## src/rtl/fast_iter_sequencer_if.sv

```systemverilog
// Handshake bundle between the iteration sequencer and its host / fast controller.
// master drives requests and controller status; slave is the sequencer itself.
interface fast_iter_sequencer_if;
  logic       start;
  logic       fast_busy;
  logic       converged;
  logic       go_fast;
  logic [7:0] iter_cnt;
  logic       seq_busy;
  logic       done;
  logic       conv_ok;
  logic       timeout_err;

  modport master (
    output start,
    output fast_busy,
    output converged,
    input  go_fast,
    input  iter_cnt,
    input  seq_busy,
    input  done,
    input  conv_ok,
    input  timeout_err
  );

  modport slave (
    input  start,
    input  fast_busy,
    input  converged,
    output go_fast,
    output iter_cnt,
    output seq_busy,
    output done,
    output conv_ok,
    output timeout_err
  );
endinterface

```

## src/rtl/fast_iter_sequencer.sv

```systemverilog
// Iteration sequencer: repeatedly releases a fast controller from reset, waits for it
// to finish, and stops on convergence, iteration limit or run timeout.
module fast_iter_sequencer #(
  parameter logic [7:0] GAP      = 8'd2,
  parameter logic [7:0] MAX_ITER = 8'd32,
  parameter logic [7:0] TIMEOUT  = 8'd200
) (
  input logic                  clk_fast,
  input logic                  rst_fast,
  fast_iter_sequencer_if.slave bus
);

  typedef enum logic [2:0] {
    IDLE = 3'd0,
    ARM  = 3'd1,
    RUN  = 3'd2,
    EVAL = 3'd3,
    FIN  = 3'd4,
    ERR  = 3'd5
  } state_t;

  state_t     state;
  state_t     state_nx;
  logic [7:0] gap_cnt;
  logic [7:0] gap_nx;
  logic [7:0] run_cnt;
  logic [7:0] run_nx;
  logic [7:0] iter_q;
  logic [7:0] iter_nx;
  logic       go_q;
  logic       go_nx;
  logic       sbusy_q;
  logic       sbusy_nx;
  logic       done_q;
  logic       done_nx;
  logic       conv_q;
  logic       conv_nx;
  logic       terr_q;
  logic       terr_nx;

  always_comb begin
    state_nx = state;
    gap_nx   = gap_cnt;
    run_nx   = run_cnt;
    iter_nx  = iter_q;
    go_nx    = go_q;
    conv_nx  = conv_q;
    terr_nx  = terr_q;

    case (state)
      IDLE: begin
        go_nx = 1'b0;
        if (bus.start) begin
          iter_nx  = '0;
          conv_nx  = 1'b0;
          terr_nx  = 1'b0;
          gap_nx   = '0;
          state_nx = ARM;
        end
      end

      ARM: begin
        go_nx = 1'b0;
        if (gap_cnt == GAP) begin
          go_nx    = 1'b1;
          run_nx   = '0;
          state_nx = RUN;
        end else begin
          gap_nx = gap_cnt + 8'd1;
        end
      end

      RUN: begin
        go_nx  = 1'b1;
        run_nx = run_cnt + 8'd1;
        if (!bus.fast_busy) begin
          state_nx = EVAL;
          if (iter_q != 8'hFF) begin
            iter_nx = iter_q + 8'd1;
          end
        end else if (run_cnt + 8'd1 == TIMEOUT) begin
          go_nx    = 1'b0;
          terr_nx  = 1'b1;
          conv_nx  = 1'b0;
          state_nx = ERR;
        end
      end

      // Re-arm preloads the gap count with 1: go_fast was high in EVAL, so the
      // low gap between launches is exactly GAP cycles (from IDLE it is GAP+1).
      EVAL: begin
        go_nx = 1'b1;
        if (bus.converged) begin
          go_nx    = 1'b0;
          conv_nx  = 1'b1;
          state_nx = FIN;
        end else if (iter_q == MAX_ITER) begin
          go_nx    = 1'b0;
          conv_nx  = 1'b0;
          state_nx = FIN;
        end else begin
          go_nx    = 1'b0;
          gap_nx   = 8'd1;
          state_nx = ARM;
        end
      end

      FIN, ERR: begin
        go_nx    = 1'b0;
        state_nx = IDLE;
      end

      default: begin
        go_nx    = 1'b0;
        state_nx = IDLE;
      end
    endcase

    done_nx  = (state_nx == FIN) || (state_nx == ERR);
    sbusy_nx = (state_nx == ARM) || (state_nx == RUN) || (state_nx == EVAL);
  end

  always_ff @(posedge clk_fast or posedge rst_fast) begin
    if (rst_fast) begin
      state   <= IDLE;
      gap_cnt <= '0;
      run_cnt <= '0;
      iter_q  <= '0;
      go_q    <= 1'b0;
      sbusy_q <= 1'b0;
      done_q  <= 1'b0;
      conv_q  <= 1'b0;
      terr_q  <= 1'b0;
    end else begin
      state   <= state_nx;
      gap_cnt <= gap_nx;
      run_cnt <= run_nx;
      iter_q  <= iter_nx;
      go_q    <= go_nx;
      sbusy_q <= sbusy_nx;
      done_q  <= done_nx;
      conv_q  <= conv_nx;
      terr_q  <= terr_nx;
    end
  end

  assign bus.go_fast     = go_q;
  assign bus.iter_cnt    = iter_q;
  assign bus.seq_busy    = sbusy_q;
  assign bus.done        = done_q;
  assign bus.conv_ok     = conv_q;
  assign bus.timeout_err = terr_q;

endmodule

```

## src/flat_wrapper.sv

```systemverilog
// flat-port wrapper written by rule: the top's interface ports become plain ports
module fast_iter_sequencer_flat 
#(
  parameter logic [7:0] GAP      = 8'd2,
  parameter logic [7:0] MAX_ITER = 8'd32,
  parameter logic [7:0] TIMEOUT  = 8'd200
)
  (clk_fast, rst_fast, bus_start, bus_fast_busy, bus_converged, bus_go_fast, bus_iter_cnt, bus_seq_busy, bus_done, bus_conv_ok, bus_timeout_err);
  fast_iter_sequencer_if bus_i ();
  input logic clk_fast;
  input logic rst_fast;
  input wire logic [$bits(bus_i.start)-1:0] bus_start;
  input wire logic [$bits(bus_i.fast_busy)-1:0] bus_fast_busy;
  input wire logic [$bits(bus_i.converged)-1:0] bus_converged;
  output wire logic [$bits(bus_i.go_fast)-1:0] bus_go_fast;
  output wire logic [$bits(bus_i.iter_cnt)-1:0] bus_iter_cnt;
  output wire logic [$bits(bus_i.seq_busy)-1:0] bus_seq_busy;
  output wire logic [$bits(bus_i.done)-1:0] bus_done;
  output wire logic [$bits(bus_i.conv_ok)-1:0] bus_conv_ok;
  output wire logic [$bits(bus_i.timeout_err)-1:0] bus_timeout_err;
  assign bus_i.start = bus_start;
  assign bus_i.fast_busy = bus_fast_busy;
  assign bus_i.converged = bus_converged;
  assign bus_go_fast = bus_i.go_fast;
  assign bus_iter_cnt = bus_i.iter_cnt;
  assign bus_seq_busy = bus_i.seq_busy;
  assign bus_done = bus_i.done;
  assign bus_conv_ok = bus_i.conv_ok;
  assign bus_timeout_err = bus_i.timeout_err;
  fast_iter_sequencer #(.GAP(GAP), .MAX_ITER(MAX_ITER), .TIMEOUT(TIMEOUT)) u_core (.clk_fast(clk_fast), .rst_fast(rst_fast), .bus(bus_i));
endmodule
```

## config.mk

```make
export PLATFORM = asap7
export DESIGN_NAME = fast_iter_sequencer_flat
export DESIGN_NICKNAME = d
export VERILOG_FILES = /design/src/rtl/fast_iter_sequencer_if.sv /design/src/rtl/fast_iter_sequencer.sv /design/src/flat_wrapper.sv
export SDC_FILE = /design/constraint.sdc
export NUM_CORES = 1
export LEC_CHECK = 0
export BUFFER_PORTS_ARGS = -buffer_cell BUFx4_ASAP7_75t_R
export CORE_MARGIN = 1.2
export CORE_UTILIZATION = 45
export CORNER = WC
export CTS_CLUSTER_DIAMETER = 10
export DETAILED_ROUTE_END_ITERATION = 12
export PLACE_DENSITY = 0.74
export SLEW_MARGIN = 10
export SYNTH_ARGS = -nofsm -noshare
export SYNTH_HDL_FRONTEND = slang
export SYNTH_SLANG_ARGS = --single-unit
```

## constraint.sdc

```tcl
# times in ps, capacitances in fF
create_clock -name clk_fast -period 710 [get_ports clk_fast]
set_input_delay 71 -clock clk_fast [delete_from_list [all_inputs] [get_ports clk_fast]]
set_output_delay 71 -clock clk_fast [all_outputs]
set_load 0.5 [all_outputs]
```

==> results of run 1 <==
[worst reg2reg max path, stage delays in order (launching register included)]
cell and delay (ps):
DFFASRHQNx1 137, OR3x1 73, OR3x2 73, OA221x2 61
AO211x2 55, NAND2x1 24, OA21x2 36
[flip-flops by register name (all words and copies together) (netlist names)]
signal,flops
u_core.bus.iter_cnt,8
u_core.gap_cnt,8
u_core.run_cnt,8
u_core.state,2
u_core.bus.conv_ok,1
u_core.bus.done,1
u_core.bus.seq_busy,1
u_core.bus.timeout_err,1
[layer usage]
metal / GRT usage (%) / vias up / part of all wire, %
M4: 2.57 / 16 / 10
M5: 1.91 / 0 / 2.7
M3: 10.9 / 97 / 47
M7: 0 / - / 0
M6: 0 / 0 / 0
M1: - / 733 / -
M2: 13.6 / 1044 / 40
[cells in the final DEF, fill, tap and decap left out]
cell / instances
TIEHIx1: 30
OA221x2: 1
AND4x1: 6
OR2x2: 5
XNOR2x2: 1
AO21x1: 24
OAI21x1: 7
BUFx4: 17
DFFASRHQNx1: 30
OR3x2: 1
BUFx2: 7
OA21x2: 8
OR2x4: 1
NOR2x1: 10
OA211x2: 3
OR4x2: 2
AND3x1: 13
OR3x1: 9
INVx1: 30
AND5x1: 2
AO221x1: 2
OR4x1: 7
NAND2x1: 11
AND2x2: 6
AO211x2: 1
AOI21x1: 2
AO21x2: 5
INVx2: 2
[cells by family after synthesis]
logic type | Yosys count | share of synthesized area (%)
other | 1 | 0.169
AO/OA/AOI/OAI | 53 | 21.6
buffers and inverters | 37 | 7.45
AND/OR/NAND/NOR | 73 | 26.1
XOR/XNOR | 1 | 0.621
flip-flops | 30 | 44.0
[power by group through the flow]
stage                     logic (mW)  clock network (mW)  registers (mW)
after detailed placement      0.0864                   0          0.0550
after CTS                     0.0867              0.0201          0.0541
after floorplan               0.0779                   0          0.0511
final                         0.0867              0.0196          0.0542
after global placement        0.0859                   0          0.0547
after global routing          0.0917              0.0213          0.0552
[final timing paths]
kind,slack (ps),to,cells after the start,from
max reg2reg,223,u_core.gap_cnt[0],6,u_core.run_cnt[0]
max,223,u_core.gap_cnt[0],6,u_core.run_cnt[0]
max in group asynchronous,610,u_core.bus.timeout_err,2,rst_fast
min reg2reg,97,u_core.bus.iter_cnt[7],1,u_core.bus.iter_cnt[7]
min,42,u_core.bus.conv_ok,2,bus_converged
min in group asynchronous,53,u_core.gap_cnt[4],2,rst_fast
[per-stage QoR]
step	cell area (µm²)	worst slack (ps)	utilization, %	instances
6_report	30.4	223	55.6	297
3_5_place_dp	29.9	232	54.6	290
4_1_cts	30.4	225	55.6	297
5_1_grt	30.4	211	55.6	297
2_1_floorplan	27.1	266	-	224
3_3_place_gp	29.9	240	54.6	290
[final cells by class]
class,count,area [µm²]
repair buffers,17,1.74
well taps,54,1.57
clock buffers,7,0.510
inverters,32,1.43
tie cells,30,1.31
multi-input cells,127,12.5
flip-flops and latches,30,11.4
fillers,310,24.3
==> results_dict.tcl, run 1 <==
set metrics [dict create \
    status "finished, final reports clean" \
    fmax_mhz 2050 \
    seq_area_frac_synth_pct 44.0 \
    start_util_pct 47.2 \
    routed_wl_um 445 \
    hold_viol 0 \
    via_per_inst 6.36 \
    wirelength_m2_um 179 \
    synth.area.top_cells "DFFASRHQNx1, AO21x1, INVx1" \
    cts_buffer_depth 2 \
    cp_data_required_time_ps 754 \
    clkSlewWorstSetupHoldPaths_ps 40 \
    ys_async_sr_fraction_pct 100 \
    die_w_um 9.97 \
    row_count 27 \
    cts_sinks 30 \
    avgSynthCellArea_um2 0.132 \
    rsz0062_at_grt "false" \
    timing.hold.ws_ps 41.8 \
    htreeDepth 2 \
    dr.pass1.iters 4 \
    die_area_um2 99.5 \
    drc 0 \
    synthTopCellsByCount "INVx1, DFFASRHQNx1, AO21x1" \
    slew_headroom_pct 37.7 \
    cts_made_buffers 5 \
    grt_max_degree 31 \
    power_mw 0.160 \
    p_comb_share_pct 54.0 \
    switching_share_pct 41.3 \
    grt_pass1_vias 1719 \
    end_kind "flip-flop" \
    path_delay_family "simple AND/OR/NAND/NOR gates" \
    core_area_um2 54.7 \
    postCtsSetupBuffers 0 \
    arrival_ps 531 \
    cp-start-kind "flip-flop" \
    power_density_nw_per_um2 5280 \
    path_max_fanout 9 \
    fin_crit_ps 487 \
    synth-seq-cells 30 \
    finalCritPeriodShare_pct 68.6 \
    die-height_um 9.97 \
    drive_gt1_share_pct 24.7 \
    track_usage_pct 5.92 \
    irDropWorstVdd_mv 1.39 \
    drt.antenna.violating_nets 0 \
    p_leak_nw 318 \
    avgRoutedWirePerCell_um 1.50 \
    m3_length_um 208 \
    yosysTopAreaCell "DFFASRHQNx1" \
    cts_tree "done" \
    synth-main-ff-cell "DFFASRHQNx1" \
    final_max_slew_viol_count 0 \
    p_int_mw 0.0939 \
    routabilityCongestion 0.496 \
    cts_root_buf "BUFx2" \
    cts_hold_buf 0 \
    crit_buf_inv 0 \
    pwr-share-clk_pct 12.2 \
    setup_violations 0 \
    tightestPinTransition_ps 199 \
    via_count 1890 \
    hpwl_um 336 \
    path_cells "OR3x1 > OR3x2 > OA221x2 > AO211x2 > NAND2x1 > OA21x2" \
    route.m4.wl_um 45 \
    grt_pass1_wl_um 762 \
    syn_inst 195 \
    grt.overflow.total 0 \
    layout.nets 248 \
    io_pins 18 \
    yosysUniqueCellTypes 28 \
    synth.most_common_cell "INVx1" \
    netlist.area_leader.share_pct 44.0 \
    power_switching_mw 0.0663 \
    area_growth_pct 17.8 \
    drv_cap 0 \
    final.setup.tns_ps 0 \
    critPathMaxStageDelay_ps 137 \
    drt_iter0_markers 29 \
    antenna_cells 0 \
    postCtsResizedCells 0 \
    clk_latency_ps 73 \
    crit_type "reg -> reg" \
    syn_area_um2 25.8 \
    hold_path_class "in -> reg" \
    seqPwrFrac_pct 33.8 \
    worst_path_max_delay_cell "DFFASRHQNx1" \
    synth-warning-count 1 \
    portBuffers 17 \
    skew_ps 5.90 \
]
(Power assumes the default switching activity.)
==> inputs of run 2 (changes only) <==
--- a/config.mk
+++ b/config.mk
@@ -11,7 +11,7 @@
 export CORNER = WC
 export CTS_CLUSTER_DIAMETER = 10
 export DETAILED_ROUTE_END_ITERATION = 12
-export PLACE_DENSITY = 0.74
+export PLACE_DENSITY = 0.76
 export SLEW_MARGIN = 10
 export SYNTH_ARGS = -nofsm -noshare
 export SYNTH_HDL_FRONTEND = slang
==> constraint.sdc (replaced) <==
# times in ps, capacitances in fF
create_clock -name clk_fast -period 442 [get_ports clk_fast]
set_input_delay 44.2 -clock clk_fast [delete_from_list [all_inputs] [get_ports clk_fast]]
set_output_delay 44.2 -clock clk_fast [all_outputs]
set_load 0.5 [all_outputs]
==> run 2 against run 1 <==
Against the previous run:
- power is 75% higher
- worst hold slack worse by 30 ps
- via count is 5.2% higher
- register-to-register slack worse by 210 ps
- sequential cell count stayed put
- final cell count is 9.1% higher
- largest cell class unchanged
- largest power group unchanged
==> results_dict.tcl, run 2 (synthesis results as in run 1) <==
set metrics [dict create \
    status "finished, final reports clean" \
    worst_path_max_delay_cell "DFFASRHQNx1" \
    drt.antenna.violating_nets 0 \
    critPathLaunch "u_core.state[1]" \
    cts_root_buf "BUFx2" \
    routed_wl_um 464 \
    rsz0062_at_grt "false" \
    arrival_ps 471 \
    grt_max_degree 31 \
    fin_ws_ps 16.4 \
    grt_pass1_wl_um 774 \
    htreeDepth 2 \
    clkSlewWorstSetupHoldPaths_ps 41 \
    postPlaceCellArea_um2 31.4 \
    grt_pass1_vias 1808 \
    postCtsResizedCells 0 \
    final_max_slew_viol_count 0 \
    clk_latency_ps 72 \
    dr.pass1.iters 3 \
    track_usage_pct 5.99 \
    switching_share_pct 40.3 \
    hpwl_um 361 \
    setup_violations 0 \
    layout.nets 275 \
    critPathMaxStageDelay_ps 120 \
    irDropWorstVdd_mv 2.34 \
    design_area_um2 32.6 \
    p_comb_share_pct 60.6 \
    skew_ps 6.39 \
    power_mw 0.280 \
    drive_gt1_share_pct 32.2 \
    avgRoutedWirePerCell_um 1.43 \
    crit_type "reg -> reg" \
    r2r-start "u_core.state[1]" \
    end_kind "flip-flop" \
    cp_data_required_time_ps 487 \
    core_area_um2 54.7 \
    start_util_pct 47.2 \
    tightestPinTransition_ps 202 \
    p_leak_nw 358 \
    hold_viol 0 \
    seqPwrFrac_pct 28.1 \
    portBuffers 17 \
    path_max_fanout 5 \
    dp_slack_ps 5.41 \
    path_cells "BUFx6f > OR4x1 > OA221x2 > AO211x2 > NAND2x1 > OA21x2" \
    io_pins 18 \
    drt_iter0_markers 46 \
    cts_made_buffers 5 \
    p_int_mw 0.167 \
    cts_buffer_depth 2 \
    path_delay_family "compound AO/OA/AOI/OAI gates" \
    cts_sinks 30 \
    slew_headroom_pct 37.0 \
    cp-start-kind "flip-flop" \
    routabilityCongestion 0.524 \
    grt.overflow.total 0 \
    via_count 1989 \
    hold_path_class "in -> reg" \
    fin_crit_ps 426 \
    via_per_inst 6.14 \
    final_common_cell "BUFx2" \
    row_count 27 \
    power_density_nw_per_um2 8590 \
    die_area_um2 99.5 \
    power_switching_mw 0.113 \
    die-height_um 9.97 \
    pwr-share-clk_pct 11.3 \
    area_growth_pct 26.3 \
    crit_buf_inv 1 \
    drv_cap 0 \
    drc 0 \
    layout_common_cells "BUFx2, INVx1, DFFASRHQNx1, TIEHIx1, AO21x1" \
    antenna_cells 0 \
    min_from "bus_converged" \
    finalCritPeriodShare_pct 96.3 \
    fmax_mhz 2350 \
    final.setup.tns_ps 0 \
    die_w_um 9.97 \
    cts_tree "done" \
]
-- run 2: cell count changes in the layout (fill, tap and decap cells not counted), sizes merged --
cell   change
BUF       +26
AO211      +1
-- run 2: final cells by class --
| class | count | area (µm²) |
|---|---|---|
| fillers | 307 | 22.1 |
| multi-input cells | 128 | 12.7 |
| flip-flops and latches | 30 | 11.4 |
| repair buffers | 43 | 3.70 |
| well taps | 54 | 1.57 |
| inverters | 32 | 1.43 |
| tie cells | 30 | 1.31 |
| clock buffers | 7 | 0.510 |
-- run 2: repair_timing --
item | 4_1_cts | 5_1_grt
cloned | 0 | 1
pin swaps | 0 | 1
setup buffers | 2 | 3
setup endpoints to repair | 5 | 6
hold buffers | 0 | 0
-- run 2: through the flow --
step	util [%]	std cells	hold WS, ps
6_report	59.6	324	12.0
5_1_grt	59.6	324	6.54
4_1_cts	58.8	320	10.9
3_5_place_dp	57.4	311	96.5
3_3_place_gp	57.4	311	96.4
2_1_floorplan	-	224	54.8
-- run 2: worst paths after layout --
check / end / slack [ps] / depth (start not counted)
max in group asynchronous: u_core.bus.iter_cnt[6] / 365 / 2
worst min-delay path: u_core.bus.conv_ok / 12 / 2
min in group asynchronous: u_core.run_cnt[7] / 25 / 2
worst min register to register: u_core.bus.timeout_err / 108 / 2
worst max register to register: u_core.gap_cnt[0] / 16 / 6
worst max-delay path: u_core.gap_cnt[0] / 16 / 6
-- run 2: worst reg2reg max path, stage delays in order (launching register included) --
cell and delay (ps):
DFFASRHQNx1 120, BUFx6f 43, OR4x1 60, OA221x2 69, AO211x2 50, NAND2x1 21
OA21x2 37
-- run 2: layer usage --
| layer | vias up | share of wire (%) | track usage (%) | wire length (µm) |
|---|---|---|---|---|
| M7 | - | 0 | 0 | 0 |
| M6 | 0 | 0 | 0 | 0 |
| M4 | 15 | 8.8 | 2.41 | 41 |
| M2 | 1095 | 40 | 13.8 | 184 |
| M5 | 0 | 2.2 | 1.44 | 10 |
| M1 | 790 | - | - | - |
| M3 | 89 | 49 | 11.6 | 227 |
-- run 2: power groups by stage --
stage / clock network (mW) / registers, mW / logic, mW
2_1_floorplan: 0 / 0.0821 / 0.125
3_3_place_gp: 0 / 0.0817 / 0.155
3_5_place_dp: 0 / 0.0819 / 0.157
4_1_cts: 0.0320 / 0.0795 / 0.162
5_1_grt: 0.0343 / 0.0800 / 0.180
6_report: 0.0315 / 0.0788 / 0.170
==> inputs of run 3 (changes only) <==
--- a/config.mk
+++ b/config.mk
@@ -5,13 +5,13 @@
 export SDC_FILE = /design/constraint.sdc
 export NUM_CORES = 1
 export LEC_CHECK = 0
-export BUFFER_PORTS_ARGS = -buffer_cell BUFx4_ASAP7_75t_R
+export BUFFER_PORTS_ARGS = -buffer_cell BUFx2_ASAP7_75t_R
 export CORE_MARGIN = 1.2
-export CORE_UTILIZATION = 45
+export CORE_UTILIZATION = 39
 export CORNER = WC
 export CTS_CLUSTER_DIAMETER = 10
 export DETAILED_ROUTE_END_ITERATION = 12
-export PLACE_DENSITY = 0.76
+export PLACE_DENSITY = 0.69
 export SLEW_MARGIN = 10
 export SYNTH_ARGS = -nofsm -noshare
 export SYNTH_HDL_FRONTEND = slang
==> run 3 against run 2 <==
Against the previous run:
- global-route usage down 0.52 points
- final cell count grew 0.93%
- critical path depth is the same
- clock-buffer cell count grew 1
- register-to-register slack worse by 4 ps
- worst hold slack worse by 2.7 ps
- highest routed layer unchanged
- wire length did not move
- critical path type unchanged
- power up 0.93%
- sequential power increased by 2%
- final area is 1.1% lower
==> results_dict.tcl, run 3 (synthesis results as in run 1) <==
set metrics [dict create \
    status "finished, final reports clean" \
    track_usage_pct 5.47 \
    final_max_slew_viol_count 0 \
    area_growth_pct 24.9 \
    layout_common_cells "BUFx2, INVx1, DFFASRHQNx1, TIEHIx1, AO21x1" \
    start_util_pct 41.0 \
    crit_type "reg -> reg" \
    fill_cells 356 \
    layout.cells.non_filler 327 \
    design_area_um2 32.3 \
    regArea_um2 11.4 \
    end_kind "flip-flop" \
    dr.pass1.iters 3 \
    drc 0 \
    grt.overflow.total 0 \
    route.m4.wl_um 35 \
    postPlaceCellArea_um2 31.1 \
    row_count 29 \
    drt_iter0_markers 24 \
    htreeDepth 2 \
    hold_path_class "in -> async" \
    m3_length_um 220 \
    path_max_fanout 9 \
    antenna_cells 0 \
    tightestPinTransition_ps 194 \
    cp-start-kind "flip-flop" \
    power_density_nw_per_um2 8770 \
    drive_gt1_share_pct 32.0 \
    finalCritPeriodShare_pct 97.3 \
    io_pins 18 \
    irDropWorstVdd_mv 2.70 \
    multiInputGateArea_um2 12.5 \
    routabilityCongestion 0.540 \
    clkSlewWorstSetupHoldPaths_ps 43 \
    die_area_um2 111 \
    power_mw 0.283 \
    drt.antenna.violating_nets 0 \
    cts_made_buffers 5 \
    arrival_ps 474 \
    placed_cells 316 \
    fin_ws_ps 12.1 \
    layout.nets 273 \
    via_per_inst 5.91 \
    core_area_um2 63.0 \
    routed_wl_um 464 \
    p_leak_nw 338 \
    grt_pass1_vias 1785 \
    die_w_um 10.5 \
    fin_crit_ps 430 \
    grt_pass1_wl_um 792 \
    dp_slack_ps 20.6 \
    cts_sinks 30 \
    hpwl_um 357 \
    cp_data_required_time_ps 487 \
    skew_ps 6.49 \
    clk_latency_ps 73 \
    avgRoutedWirePerCell_um 1.42 \
    drv_cap 0 \
    grt_max_degree 31 \
    via_count 1933 \
    fmax_mhz 2330 \
    timing.hold.ws_ps 9.23 \
    portBuffers 17 \
    slew_headroom_pct 39.4 \
    final_common_cell "BUFx2" \
    cts_buffer_depth 2 \
    wirelength_m2_um 195 \
    cts_root_buf "BUFx2" \
    postCtsResizedCells 0 \
    hold_viol 0 \
    setup_violations 0 \
    die-height_um 10.5 \
    cts_tree "done" \
]
run 3: metrics by stage:
| step | utilization [%] | setup TNS (ps) |
|---|---|---|
| global route | 51.2 | -0.566 |
| global placement | 49.4 | 0 |
| CTS | 51.0 | 0 |
| detailed placement | 49.4 | 0 |
| finish | 51.2 | 0 |
| floorplan | - | 0 |
run 3: report_power, final:
group | switching, mW | internal [mW]
Sequential | 0.0129 | 0.0676
Combinational | 0.0776 | 0.0773
Clock | 0.0203 | 0.0268
Total | 0.111 | 0.172
run 3: cell type report:
class / instances / area share [%]
inverter: 32 / 4.43
multi-input combinational: 127 / 38.7
timing repair buffer: 42 / 9.54
tie: 30 / 4.07
sequential: 30 / 35.3
clock buffer: 8 / 2.76
tap: 58 / 5.24
run 3: critical path: stages (launching register included):
cell and delay (ps):
DFFASRHQNx1 137, NAND2x1 47, AO21x1 45, OA221x2 45
AO211x2 63, AO21x1 33, AO21x2 30
run 3: repair_timing:
| item | 4_1_cts | 5_1_grt |
|---|---|---|
| setup endpoints to repair | 0 | 3 |
| hold buffers | 1 | 0 |
| endpoints found under the hold margin | 1 | 0 |
| setup buffers | 0 | 2 |
run 3: final timing paths:
kind                                        startpoint                     end  slack, ps  cells past startpoint
worst max-delay path                   u_core.state[1]       u_core.gap_cnt[1]         12                      6
worst min-delay path                          rst_fast       u_core.run_cnt[5]          9                      2
worst max register to register         u_core.state[1]       u_core.gap_cnt[1]         12                      6
worst min register to register  u_core.bus.timeout_err  u_core.bus.timeout_err        105                      2
max in group asynchronous                     rst_fast  u_core.bus.iter_cnt[5]        381                      2
min in group clk_fast                    bus_fast_busy  u_core.bus.iter_cnt[7]         13                      3
run 3: layer usage:
layer / vias to the layer above / global-route usage [%] / part of all wire (%)
M1: 784 / - / -
M2: 1055 / 12.7 / 42
M3: 81 / 10.4 / 47
M4: 13 / 1.82 / 7.5
M5: 0 / 1.81 / 2.8
M6: 0 / 0 / 0
M7: - / 0 / 0
